[src/rtl/coproc_pkg.sv]
// coproc_pkg: shared types and constants for the coprocessor scheduler
package coproc_pkg;
  localparam int ADDR_W = 8;
  localparam int DATA_W = 16;
  localparam logic [ADDR_W-1:0] INSTR_ADDR_DFLT = 8'd0;
  localparam logic [1:0] STAT_OK = 2'b00;
  localparam logic [1:0] STAT_OVF = 2'b01;
  localparam logic [1:0] STAT_TIMEOUT = 2'b10;
  typedef enum logic [2:0] {
    IDLE,
    HOST_ACC,
    WR_INSTR,
    RD_SETTLE,
    START,
    WAIT_DONE,
    REPORT
  } state_e;
endpackage

[src/rtl/sync_fifo.sv]
// sync_fifo: single-clock FIFO with occupancy count and combinational head
module sync_fifo #(
  parameter int W = 16,
  parameter int DEPTH = 4
) (
  input  logic                       clk,
  input  logic                       reset,
  input  logic                       push_i,
  input  logic                       pop_i,
  input  logic [W-1:0]               wdata_i,
  output logic [W-1:0]               rdata_o,
  output logic                       full_o,
  output logic                       empty_o,
  output logic [$clog2(DEPTH):0]     count_o
);
  localparam int AW = $clog2(DEPTH);
  logic [W-1:0] mem_q [DEPTH];
  logic [AW-1:0] wp_q, rp_q;
  logic [AW:0] cnt_q;
  logic do_push, do_pop;
  assign full_o = cnt_q == (AW+1)'(DEPTH);
  assign empty_o = cnt_q == '0;
  assign do_push = push_i && !full_o;
  assign do_pop = pop_i && !empty_o;
  assign rdata_o = mem_q[rp_q];
  assign count_o = cnt_q;
  // storage needs no reset; only pointers decide what is valid
  always_ff @(posedge clk)
    if (do_push) mem_q[wp_q] <= wdata_i;
  // pointers wrap naturally at a power-of-two depth
  always_ff @(posedge clk or posedge reset)
    if (reset) begin
      wp_q <= '0;
      rp_q <= '0;
      cnt_q <= '0;
    end else begin
      if (do_push) wp_q <= wp_q + AW'(1);
      if (do_pop) rp_q <= rp_q + AW'(1);
      cnt_q <= cnt_q + (AW+1)'(do_push) - (AW+1)'(do_pop);
    end
endmodule

[src/rtl/coproc_scheduler.sv]
// coproc_scheduler: instruction queue, coprocessor sequencing and memory port mux
module coproc_scheduler
  import coproc_pkg::*;
#(
  parameter int FIFO_DEPTH = 4,
  parameter int TIMEOUT_CYCLES = 1023,
  parameter logic [7:0] INSTR_ADDR = INSTR_ADDR_DFLT
) (
  input  logic                            clk,
  input  logic                            reset,
  input  logic                            cmd_valid,
  input  logic [15:0]                     cmd_instr,
  output logic                            cmd_ready,
  input  logic                            host_req,
  input  logic                            host_we,
  input  logic [7:0]                      host_addr,
  input  logic [15:0]                     host_wdata,
  output logic                            host_ack,
  output logic [15:0]                     host_rdata,
  output logic                            cop_start,
  output logic                            cop_reset,
  input  logic                            cop_done,
  input  logic                            cop_overflow,
  input  logic [7:0]                      cop_addr,
  input  logic                            cop_wb,
  input  logic [15:0]                     cop_wdata,
  output logic [7:0]                      mem_addr,
  output logic                            mem_we,
  output logic [15:0]                     mem_wdata,
  input  logic [15:0]                     mem_rdata,
  output logic                            busy,
  output logic                            stat_valid,
  output logic [1:0]                      stat_code,
  output logic [$clog2(FIFO_DEPTH):0]     fifo_count
);
  localparam int CW = $clog2(TIMEOUT_CYCLES+1);
  state_e state_q, state_d;
  logic [DATA_W-1:0] instr_q, head;
  logic [CW-1:0] cnt_q;
  logic ovf_q, done_q, ack_q, abort_q;
  logic [1:0] code_q;
  logic full, empty, pop, host_go, done_edge, tmo, cop_mode, wait_st;
  // the ack cycle is back in IDLE while host_req is still high; ignore it there
  assign host_go = host_req && !ack_q;
  assign pop = state_q == IDLE && !host_go && !empty;
  assign wait_st = state_q == WAIT_DONE;
  assign done_edge = cop_done && !done_q;
  assign tmo = cnt_q == CW'(TIMEOUT_CYCLES-1);
  assign cop_mode = state_q == START || wait_st;
  sync_fifo #(.W(DATA_W), .DEPTH(FIFO_DEPTH)) u_fifo (
    .clk(clk),
    .reset(reset),
    .push_i(cmd_valid),
    .pop_i(pop),
    .wdata_i(cmd_instr),
    .rdata_o(head),
    .full_o(full),
    .empty_o(empty),
    .count_o(fifo_count)
  );
  assign cmd_ready = !full;
  assign host_ack = ack_q;
  assign host_rdata = ack_q ? mem_rdata : '0;
  assign cop_start = state_q == START;
  assign cop_reset = abort_q;
  assign busy = state_q != IDLE;
  assign stat_valid = state_q == REPORT;
  assign stat_code = code_q;
  assign mem_addr = state_q == HOST_ACC ? host_addr : cop_mode ? cop_addr : INSTR_ADDR;
  assign mem_we = state_q == HOST_ACC ? host_we : state_q == WR_INSTR ? 1'b1 : cop_mode ? cop_wb : 1'b0;
  assign mem_wdata = state_q == HOST_ACC ? host_wdata : state_q == WR_INSTR ? instr_q : cop_mode ? cop_wdata : '0;
  // sequencing: host access beats queued work; done beats timeout
  always_comb begin
    state_d = state_q;
    case (state_q)
      IDLE:      state_d = host_go ? HOST_ACC : !empty ? WR_INSTR : IDLE;
      HOST_ACC:  state_d = IDLE;
      WR_INSTR:  state_d = RD_SETTLE;
      RD_SETTLE: state_d = START;
      START:     state_d = WAIT_DONE;
      WAIT_DONE: state_d = (done_edge || tmo) ? REPORT : WAIT_DONE;
      default:   state_d = IDLE;
    endcase
  end
  // state, run bookkeeping and registered pulses
  always_ff @(posedge clk or posedge reset)
    if (reset) begin
      state_q <= IDLE;
      instr_q <= '0;
      cnt_q <= '0;
      ovf_q <= 1'b0;
      done_q <= 1'b0;
      ack_q <= 1'b0;
      abort_q <= 1'b0;
      code_q <= STAT_OK;
    end else begin
      state_q <= state_d;
      done_q <= cop_done;
      ack_q <= state_q == HOST_ACC;
      abort_q <= wait_st && tmo && !done_edge;
      if (pop) instr_q <= head;
      cnt_q <= state_q == START ? '0 : wait_st ? cnt_q + CW'(1) : cnt_q;
      ovf_q <= state_q == START ? 1'b0 : ovf_q | (wait_st && cop_overflow);
      if (wait_st && (done_edge || tmo))
        code_q <= done_edge ? (ovf_q ? STAT_OVF : STAT_OK) : STAT_TIMEOUT;
    end
endmodule

[config.mk]
export PLATFORM = ihp-sg13g2
export DESIGN_NAME = coproc_scheduler
export DESIGN_NICKNAME = d
export VERILOG_FILES = /design/src/rtl/coproc_pkg.sv /design/src/rtl/sync_fifo.sv /design/src/rtl/coproc_scheduler.sv
export SDC_FILE = /design/constraint.sdc
export NUM_CORES = 1
export LEC_CHECK = 0
export ABC_AREA = 0
export BUFFER_PORTS_ARGS = -buffer_cell sg13g2_buf_1
export CAP_MARGIN = 20
export CORE_MARGIN = 20
export CORE_UTILIZATION = 45
export CTS_CLUSTER_DIAMETER = 200
export DETAILED_ROUTE_END_ITERATION = 8
export GPL_TIMING_DRIVEN = 0
export PLACE_DENSITY = 0.7
export SKIP_CTS_REPAIR_TIMING = 1
export SYNTH_ARGS = -nofsm -noshare
export SYNTH_HDL_FRONTEND = slang
export SYNTH_SLANG_ARGS = --single-unit
[constraint.sdc]
create_clock -name clk -period 1.4 [get_ports clk]
set_input_delay 0.21 -clock clk [delete_from_list [all_inputs] [get_ports clk]]
set_output_delay 0.21 -clock clk [all_outputs]
set_load 0.01 [all_outputs]
# Word level (Yosys, flattened, before mapping)
# Memory sizes are Yosys's and may differ from the RTL's. A register that Yosys moved wholly into a read port is not among the register bits.
# Index checks and enable logic that the tools add are counted.
[totals]
register_bits = 26
mem_bits_rw = 64
input_bits = 88
output_inout_bits = 52
elab_cells = 67
mem_count = 1
[mem_list]
columns = ["memory", "words", "width", "read_ports", "rd_ports_with_merged_regs", "write_ports", "line_no", "rtl"]
rows = [
  ["u_fifo.mem_q", 4, 16, 1, 1, 1, "sync_fifo.sv:17", "logic [W-1:0] mem_q [DEPTH];"],
]
[classes]
addsub = 5
eq_ne = 8
mux = 20
bitwise = 1
n_reduce_logical = 22
[op_table]
columns = ["cell", "n"]
rows = [
  ["16-bit two-way mux", 4],
  ["10-bit two-way mux", 2],
  ["8-bit two-way mux", 2],
  ["3-bit one-hot mux with 5 select lines", 1],
  ["3-bit equality test (second input constant)", 4],
  ["10-bit by 1-bit adder with 10-bit output (second input constant)", 1],
  ["10-bit equality test (second input constant)", 1],
  ["1-bit logical AND", 10],
  ["2-bit two-way mux", 4],
  ["1-bit two-way mux", 7],
  ["3-bit by 2-bit equality test with 1-bit output (second input constant)", 2],
  ["1-bit logical NOT", 6],
  ["3-bit logical NOT", 2],
  ["2-bit by 1-bit adder with 2-bit output (second input constant)", 2],
  ["3-bit by 1-bit adder with 3-bit output", 1],
  ["3-bit by 1-bit equality test with 1-bit output (second input constant)", 1],
  ["3-bit nonzero test", 1],
  ["3-bit by 1-bit subtractor with 3-bit output", 1],
  ["1-bit logical OR", 2],
  ["2-bit nonzero test", 1],
  ["1-bit OR", 1],
]

# Depth between registers and ports, before layout
# Gate-level depths: netlist of the first run.
[depth]
depth_word = 7
ltp_mapped = 7
depth_no_buf = 4

# Hierarchy
# Synthesis of the first run repeated with hierarchy kept, for this count alone.
[unflattened]
hier_cells = 428
area_unflattened_um2 = 9502.9
[by_module_without_submodules]
columns = ["module", "n_inst", "cells_per_inst", "area_per_inst_um2", "seq_area_each_um2"]
rows = [
  ["sync_fifo", 1, 202, 5798.8, 3478.2],
  ["coproc_scheduler", 1, 226, 3704.1, 1714.6],
]

# Worst setup path after synthesis of the first run
# No wires, ideal clock.
[synth_timing]
kind = "flip-flop to flip-flop"
startpoint = "register u_fifo.cnt_q[1], in the netlist u_fifo.count_o[1]"
endpoint = "memory u_fifo.mem_q[1][10]"
setup_time_ps = 122
arrival_time_ps = 949
required_ps = 1278
path_slack_ps = 329
path_stages_with_launch = 8
path_buffers = 3
period_less_slack_ps = 1071
path_cell_list = "dfrbpq_1 -> buf_8 -> nor2_2 -> a21o_1 -> nor3_1 -> buf_4 -> buf_8 -> mux2_1"
[synth_between]
elab_chain_len = 5
[synth_lines]
columns = ["item", "line_no", "rtl"]
rows = [
  ["start: declaration", "sync_fifo.sv:19", "logic [AW:0] cnt_q;"],
  ["start signal: assignment", "sync_fifo.sv:39", "cnt_q <= cnt_q + (AW+1)'(do_push) - (AW+1)'(do_pop);"],
  ["3-bit equality test", "sync_fifo.sv:21", "assign full_o = cnt_q == (AW+1)'(DEPTH);"],
  ["1-bit logical NOT", "sync_fifo.sv:23", "assign do_push = push_i && !full_o;"],
  ["1-bit logical AND", "sync_fifo.sv:23", ""],
  ["1-bit two-way mux", "sync_fifo.sv:29", "if (do_push) mem_q[wp_q] <= wdata_i;"],
  ["1-bit two-way mux (not written as such)", "sync_fifo.sv:29", ""],
  ["end: declaration", "sync_fifo.sv:17", ""],
]
# No other way between the ends.

# Worst setup path after layout of the first run
[layout_timing]
startpoint = "register state_q[0]"
endpoint = "output port mem_wdata[13]"
[layout_between]
elab_chain_len = 5
word_cells_on_any_way = 8
cone_classes = "4 x eq/ne; 3 x mux; 1 x reduce/logical"
[layout_lines]
columns = ["item", "line_no", "rtl"]
rows = [
  ["start: declaration", "coproc_scheduler.sv:37", "state_e state_q, state_d;"],
  ["start signal: assignment", "coproc_scheduler.sv:97", "state_q <= state_d;"],
  ["3-bit equality test (on tied branches)", "coproc_scheduler.sv:49, coproc_scheduler.sv:46", ""],
  ["1-bit logical OR", "coproc_scheduler.sv:49", "assign cop_mode = state_q == START || wait_st;"],
  ["16-bit two-way mux (2 in series)", "coproc_scheduler.sv:71", "assign mem_wdata = state_q == HOST_ACC ? host_wdata : state_q == WR_INSTR ? instr_q : cop_mode ? cop_wdata : ' ..."],
  ["16-bit two-way mux (*)", "coproc_scheduler.sv:71", ""],
  ["end: declaration", "coproc_scheduler.sv:29", "output logic [15:0] mem_wdata,"],
]
# Every way passes the cells marked *; elsewhere a longest branch is shown, timed or not.

==> impl_metrics.toml, run 1 <==
[run_status]
status = "complete, but fails checks"
violations = "fanout limit, setup timing"

[placement]
dp_cells = 673
io_buffers = 139
place_hpwl_um = 16800
place_ws_ps = -390
gp_congestion = 0.505

[drt]
routed_wl_um = 21200
ant_nets = 0
drtIter0Drc = 308
viasPerCell = 5.93
firstDrtPassIters = 5
vias = 4225
drc = 0
wire_per_inst_um = 29.7

[global_routing]
antenna_found_initial = 0
grt_use_total = 0.0795
grt_start_max_net_pins = 17
grt_pass1_wl_um = 30800
grt-ovfl-total = 0
grt_pass1_vias = 4304

[sta]
setup_violations = 22
hold_ws_ps = 104
slew_viol_final = 0
fin_ws_ps = -60.9
drv_fanout = 1
fmax_mhz = 685
slew_headroom = 0.879
worst-slew-pin-transition_ps = 304
period_needed_ps = 1460
grt_setup_unrepaired = "yes"
fin_crit_sh = 1.04
hold_viol = 0
finClkSkew_ps = 10.4

[power_and_ir_drop]
p_leak_uw = 0.588
irDropWorstVdd_uv = 11600
p_per_area_nw_per_um2 = 1100
finalPower_uw = 13900

[die]
initial_core_util = 0.472
die-area_sq_um = 34700
fp-row-count = 37
ios = 140
coreArea_sq_um = 20400
die_x_um = 186
die_h_um = 186
nWellTaps = 0

[cts]
cts_tree = "built"
cts.sinks = 106
h-tree-depth = 4
clockBufferDepth = 2
clock_latency_ps = 300
cts_buffers = 17
cts.clk_slew.worst_paths_ps = 30
cts_root_buf = "buf_8"

[setup_path]
crit_slowest_cell = "dfrbpq_2"
cp-end-kind = "output pin"
cp.required_ps = 1190
crit_start = "state_q[0]"
slowest_delay_ps = 190
cp_data_arrival_time_ps = 1250
crit_buf_inv = 6
reg2reg_slack_ps = 70
crit_top_cell = "buf_8"
cp_top_family = "buffers and inverters"
worst_setup_path_start_kind = "flop"
critPathKind = "reg -> out"
timing.rr.start = "u_fifo.count_o[1]"
worstPathMaxFanout = 8
crit_chain = "buf_8, nor2b_2, buf_2, buf_8, buf_8, buf_16, a22oi_1, o21ai_1, buf_2"

[yosys]
synth_seq_area_share = 0.540
synth_cells = 440
synthFlopType = "dfrbpq_1"
synth_seq_cells = 106
synth.top_cell.area_share = 0.540
yosys_warnings = 1
netlist_top_cells_area = "dfrbpq_1, mux2_1, mux4_1"
synth_top_area_cell = "dfrbpq_1"
synth_cell_types = 36
syn-cell-area_sq_um = 9630
syn_area_per_cell_sq_um = 21.9

[final_layout]
fillers = 990
final_core_util = 0.619
antenna-diode-count = 0
area_growth_pct = 31.2
layout-drive-gt1-share = 0.158
fin_cells = 713
nets = 797

[job]
maxCapViolations = 0

[hold_path]
hold_class = "in -> reg"
hold_path.startpoint = "cop_overflow"
==> final cells by class <==
cell class,instances,area (sq um),area share
multi-input cells,273,3850,0.305
clock inverters,6,32.7,0.00259
inverters,20,114,0.00905
tie cells,64,464,0.0368
plain buffers,36,532,0.0421
clock buffers,17,749,0.0593
repair buffers,191,1690,0.134
flip-flops and latches,106,5190,0.411
==> routing by layer <==
layer	routed length (um)	track usage	vias to the layer above	share of wire
Metal4	508	0.000914	0	0.024
Metal5	0	0	-	0
Metal2	11800	0.206	1952	0.56
Metal1	-	-	2171	-
Metal3	8880	0.121	102	0.42
==> where the power goes <==
part / switching (uW) / internal (uW)
clock network: 857 / 1720
logic: 2010 / 2760
registers: 491 / 6030
==> worst paths after layout <==
check	end	depth (start not counted)
hold / removal	ovf_q	3
min in group asynchronous	cnt_q[9]	3
setup / recovery	mem_wdata[13]	9
max in group asynchronous	instr_q[10]	4
setup reg to reg	u_fifo.mem_q[0][6]	8
hold reg to reg	ovf_q	2
==> Yosys cell counts (4+ instances only) <==
cell type	instances
a22oi_1	26
mux4_1	16
nand2_1	26
nand4_1	5
buf_8	8
buf_2	12
mux2_1	83
inv_1	19
a21o_1	4
nor2b_1	5
and2_1	20
nor2_1	4
a21oi_1	11
nor3_1	8
o21ai_1	34
dfrbpq_1	106
buf_4	9
buf_1	11
nand3_1	5
==> cell usage in the layout (no fill, tap or decap), drive strengths merged, types with 3 or more instances in the layout <==
cell and instances:
a22oi 26, inv 26, xnor2 3, dfrbpq 106
a21o 4, nor3 9, mux2 83, nand3 5
nand2 27, nand2b 3, nand4 5, o21ai 34
and2 20, tiehi 64, buf 243, a21oi 11
nor2b 6, nor2 6, mux4 16
==> per-stage QoR <==
stage               TNS [ps]  area (sq um)
floorplan                  0         10100
global placement       -2840         11100
detailed placement     -8090         11300
CTS                   -16340         12100
global route           -2300         12600
finish                  -480         12600
==> kinds of logic after synthesis <==
kind of cell           count (synthesis)  synth area share
AND/OR/NAND/NOR                       93            0.0895
other                                  1          0.000754
flip-flops                           106             0.540
XOR/XNOR                               4           0.00603
multiplexers                          99             0.220
buffers and inverters                 60            0.0643
AO/OA/AOI/OAI                         77            0.0800
==> worst register-to-register path, delay by kind of cell (launching register included) <==
family	cells	stage delay (ps)
AOI/OAI and AO/OA	1	170
buffers and inverters	4	480
DFF	1	190
muxes	1	200
and+or+nand+nor	2	170
==> state kept, by name, summed over array words and instances (netlist names), 2 cells and up <==
name            cells
u_fifo.mem_q       64
instr_q            16
cnt_q              10
state_q             3
u_fifo.count_o      3
stat_code           2
u_fifo.rp_q         2
u_fifo.wp_q         2
(Power assumes the default switching activity.)
==> run 2, diff against run 1 <==
--- a/config.mk
+++ b/config.mk
@@ -14,6 +14,7 @@
 export DETAILED_ROUTE_END_ITERATION = 8
 export GPL_TIMING_DRIVEN = 0
 export PLACE_DENSITY = 0.7
+export SETUP_SLACK_MARGIN = 0.5
 export SKIP_CTS_REPAIR_TIMING = 1
 export SYNTH_ARGS = -nofsm -noshare
 export SYNTH_HDL_FRONTEND = slang
==> run 2 against run 1 <==
Effect of this change:
- the run still ends with fanout limit, setup timing unresolved
- critical path depth increased by 3
- sequential share of layout area decreased by 5.4 points
- design area increased by 15%
- die area unchanged
- combinational power increased by 38%
- critical endpoint is now mem_wdata[11]
==> impl_metrics.toml, run 2 (synthesis results as in run 1) <==
[setup_path]
slowest_delay_ps = 180
crit_top_cell = "buf_16"
cp.required_ps = 1190
crit_slowest_cell = "dfrbpq_1"
worst_setup_path_start_kind = "flop"
reg2reg_slack_ps = -20
cp_top_family = "buffers and inverters"
worstPathMaxFanout = 8
cp-end-kind = "output pin"
critPathKind = "reg -> out"
crit_buf_inv = 9
cp_data_arrival_time_ps = 1400
crit_chain = "buf_8, buf_16, buf_8, inv_4, and2_1, buf_8, buf_16, buf_16, buf_16, nand2_2, o21ai_1, buf_2"

[cts]
cts.sinks = 106
clockBufferDepth = 2
cts_buffers = 17
clock_latency_ps = 290
cts_tree = "built"
cts_root_buf = "buf_8"
cts.clk_slew.worst_paths_ps = 30
h-tree-depth = 4

[global_routing]
grt_use_total = 0.0784
grt_start_max_net_pins = 17
antenna_found_initial = 0
grt_pass1_wl_um = 30500
grt_pass1_vias = 4227
grt-ovfl-total = 0

[drt]
vias = 4587
firstDrtPassIters = 4
drc = 0
ant_nets = 0
routed_wl_um = 23600
wire_per_inst_um = 30.5
drtIter0Drc = 312
viasPerCell = 5.93

[placement]
place_hpwl_um = 16500
io_buffers = 139
place_ws_ps = -405
gp_congestion = 0.482
placed_cell_area_sq_um = 11500

[final_layout]
antenna-diode-count = 0
regMostFlops = "u_fifo.mem_q"
final_common_cell = "buf_1"
largest_reg_flops = 64
final_area_sq_um = 14600
final_core_util = 0.714
final_cell_mix = "buf_1, dfrbpq_1, mux2_1"
nets = 858
largestRegisters = "u_fifo.mem_q: 64 flops, instr_q: 16 flops, cnt_q: 10 flops"
area_growth_pct = 51.3
layout-drive-gt1-share = 0.245

[run_status]
status = "complete, but fails checks"
violations = "fanout limit, setup timing"

[power_and_ir_drop]
p_per_area_nw_per_um2 = 1080
irDropWorstVdd_uv = 9740
power.share.clock = 0.165
p_leak_uw = 0.531
switching_share = 0.241
switching_power_uw = 3810
intPower_uw = 12000
pwr-share-seq = 0.416
power_frac_comb = 0.420

[die]
die-area_sq_um = 34700
ios = 140
nWellTaps = 0
die_h_um = 186
initial_core_util = 0.472
die_x_um = 186
fp-row-count = 37
coreArea_sq_um = 20400

[job]
maxCapViolations = 0

[sta]
finClkSkew_ps = 4.60
fin_ws_ps = -205
grt_setup_unrepaired = "yes"
drv_fanout = 1
hold_viol = 0
slew_viol_final = 0
slew_headroom = 0.893
period_needed_ps = 1610
fin_crit_sh = 1.15
worst-slew-pin-transition_ps = 268
hold_ws_ps = 108
fmax_mhz = 623
setup_violations = 33

[hold_path]
hold_class = "in -> reg"
run 2: cell type report:
cell class,instances,area (sq um)
Sequential cell,106,5200
Timing Repair Buffer,248,3160
Clock buffer,17,749
Tie cell,64,464
Inverter,20,122
Clock inverter,6,32.7
Fill cell,799,5840
Multi-Input combinational cell,273,3920
Buffer,40,918
run 2: power by group through the flow:
stage	Combinational (uW)	Clock (uW)	Sequential [uW]
after floorplan	3240	0	6380
after global placement	4130	0	6490
after detailed placement	4370	0	6550
after CTS	4400	2630	6520
after global routing	6990	2730	6670
final	6620	2600	6560
run 2: path summary, 6_finish.rpt:
check | startpoint | endpoint | cells after the start
hold / removal | cop_overflow | ovf_q | 3
max in group asynchronous | reset | instr_q[5] | 5
setup / recovery | state_q[0] | mem_wdata[11] | 12
setup reg to reg | state_q[0] | instr_q[7] | 12
min in group asynchronous | reset | cnt_q[9] | 3
hold reg to reg | cnt_q[9] | cnt_q[9] | 2
run 2: metal layers:
metal	wire length [um]	track usage	vias to the layer above	part of all wire
Metal1	-	-	2284	-
Metal2	12600	0.190	2183	0.53
Metal3	10500	0.130	120	0.45
Metal4	528	0	0	0.022
Metal5	0	0	-	0
run 2: tightest hold or removal path, cell delays in order:
cell     delay, ps
buf_1           60
a21oi_2         70
nor2_2          30
run 2: per-stage QoR:
stage | std cells | TNS [ps] | total power [uW]
detailed placement | 674 | -7030 | 10900
global placement | 642 | 0 | 10600
finish | 774 | -3740 | 15800
CTS | 697 | -14910 | 13500
floorplan | 503 | 0 | 9620
global route | 774 | -5860 | 16400
==> run 3, diff against run 2 <==
--- a/config.mk
+++ b/config.mk
@@ -5,10 +5,8 @@
 export SDC_FILE = /design/constraint.sdc
 export NUM_CORES = 1
 export LEC_CHECK = 0
-export ABC_AREA = 0
 export BUFFER_PORTS_ARGS = -buffer_cell sg13g2_buf_1
 export CAP_MARGIN = 20
-export CORE_MARGIN = 20
 export CORE_UTILIZATION = 45
 export CTS_CLUSTER_DIAMETER = 200
 export DETAILED_ROUTE_END_ITERATION = 8
==> run 3 against run 2 <==
Effect of this change:
- the flow still finishes with violations (fanout limit, setup timing)
- maximum frequency increased by 1.7%
- flip-flop and latch count stayed put
- sequential power about the same
- clock skew is 3.6 ps higher
- first-iteration DRC count shrank 6.7%
- setup slack better by 27 ps
- register-to-register slack improved by 50 ps
- critical path depth down 1
- wire length shrank 2.0%
==> impl_metrics.toml, run 3 (synthesis results as in run 1) <==
[drt]
routed_wl_um = 23100
drc = 0
firstDrtPassIters = 4
viasPerCell = 5.84
wire_per_inst_um = 29.8
ant_nets = 0
vias = 4541
drtIter0Drc = 291

[sta]
fin_ws_ps = -179
finClkSkew_ps = 8.21
slew_viol_final = 0
hold_viol = 0
drv_fanout = 1
slew_headroom = 0.903
setup_violations = 25
worst-slew-pin-transition_ps = 243
grt_setup_unrepaired = "yes"
fmax_mhz = 633
period_needed_ps = 1580
fin_crit_sh = 1.13

[power_and_ir_drop]
irDropWorstVdd_uv = 12700
p_per_area_nw_per_um2 = 1080
p_leak_uw = 0.567
finalPower_uw = 15600

[placement]
place_ws_ps = -424
io_buffers = 139
place_hpwl_um = 16400
placed_cell_area_sq_um = 11500
gp_congestion = 0.632

[global_routing]
grt-ovfl-total = 0
grt_start_max_net_pins = 17
grt_pass1_wl_um = 31200
grt_pass1_vias = 4260
antenna_found_initial = 0
grt_use_total = 0.0837

[setup_path]
critPathKind = "reg -> out"
cp.required_ps = 1190
worst_setup_path_start_kind = "flop"
reg2reg_slack_ps = 30
rr_worst_depth = 10
cp_data_arrival_time_ps = 1370
worstPathMaxFanout = 8
cp-end-kind = "output pin"

[run_status]
status = "complete, but fails checks"
violations = "fanout limit, setup timing"

[die]
die-area_sq_um = 32900
initial_core_util = 0.459
ios = 140
coreArea_sq_um = 21000
die_h_um = 181
fp-row-count = 38
die_x_um = 181
nWellTaps = 0

[hold_path]
hold_depth = 1
hold_class = "in -> reg"

[final_layout]
fillers = 860
layout-drive-gt1-share = 0.257
regArea_sq_um = 5210
final_core_util = 0.691
antenna-diode-count = 0
largest_reg_flops = 64
regMostFlops = "u_fifo.mem_q"
nets = 861
area_growth_pct = 50.5
final_cell_mix = "buf_1, dfrbpq_1, mux2_1"
final_area_sq_um = 14500
multiInputGateArea_sq_um = 3910
largestRegisters = "u_fifo.mem_q: 64 flops, instr_q: 16 flops, cnt_q: 10 flops"
final_common_cell = "buf_1"

[cts]
h-tree-depth = 4
cts.clk_slew.worst_paths_ps = 30
cts.sinks = 106
cts_root_buf = "buf_8"
clockBufferDepth = 2
clock_latency_ps = 300
cts_buffers = 17
cts_tree = "built"

[job]
maxCapViolations = 0
## run 3: path summary, 6_finish.rpt
check                           start     endpoint
hold / removal               cop_done       done_q
hold reg to reg                 ovf_q        ovf_q
max in group asynchronous       reset  instr_q[11]
min in group asynchronous       reset     cnt_q[9]
setup / recovery           state_q[0]  mem_addr[6]
setup reg to reg           state_q[2]  instr_q[13]
## run 3: area by class of cell
type	instances	area share
buffer	40	0.0612
clock buffer	17	0.0517
clock inverter	6	0.00225
inverter	20	0.00814
multi-input combinational	273	0.270
sequential	106	0.359
tie	64	0.0321
timing repair buffer	251	0.216
## run 3: worst max-delay path: stages (launching register included)
cell,delay [ps]
dfrbpq_2,190
buf_8,80
buf_16,70
nor2b_2,120
buf_8,90
buf_16,70
nor2b_2,90
buf_2,80
buf_8,80
a22oi_1,80
inv_1,50
buf_2,90
## run 3: metal layers
layer	GRT usage	wire length, um
Metal5	0	0
Metal4	0	667
Metal3	0.131	10000
Metal2	0.213	12400
## run 3: power by group
part           total (uW)  switching [uW]  internal [uW]
Combinational        6470            2360           4110
Sequential           6550             513           6040
Clock                2610             883           1720
Total               15600            3760          11900
## run 3: per-stage QoR
step	hold slack [ps]	TNS [ps]	cells
global placement	280	0	642
finish	41.0	-3000	777
detailed placement	286	-8770	673
global route	29.4	-5060	777
floorplan	242	0	503
CTS	14.5	-17470	696
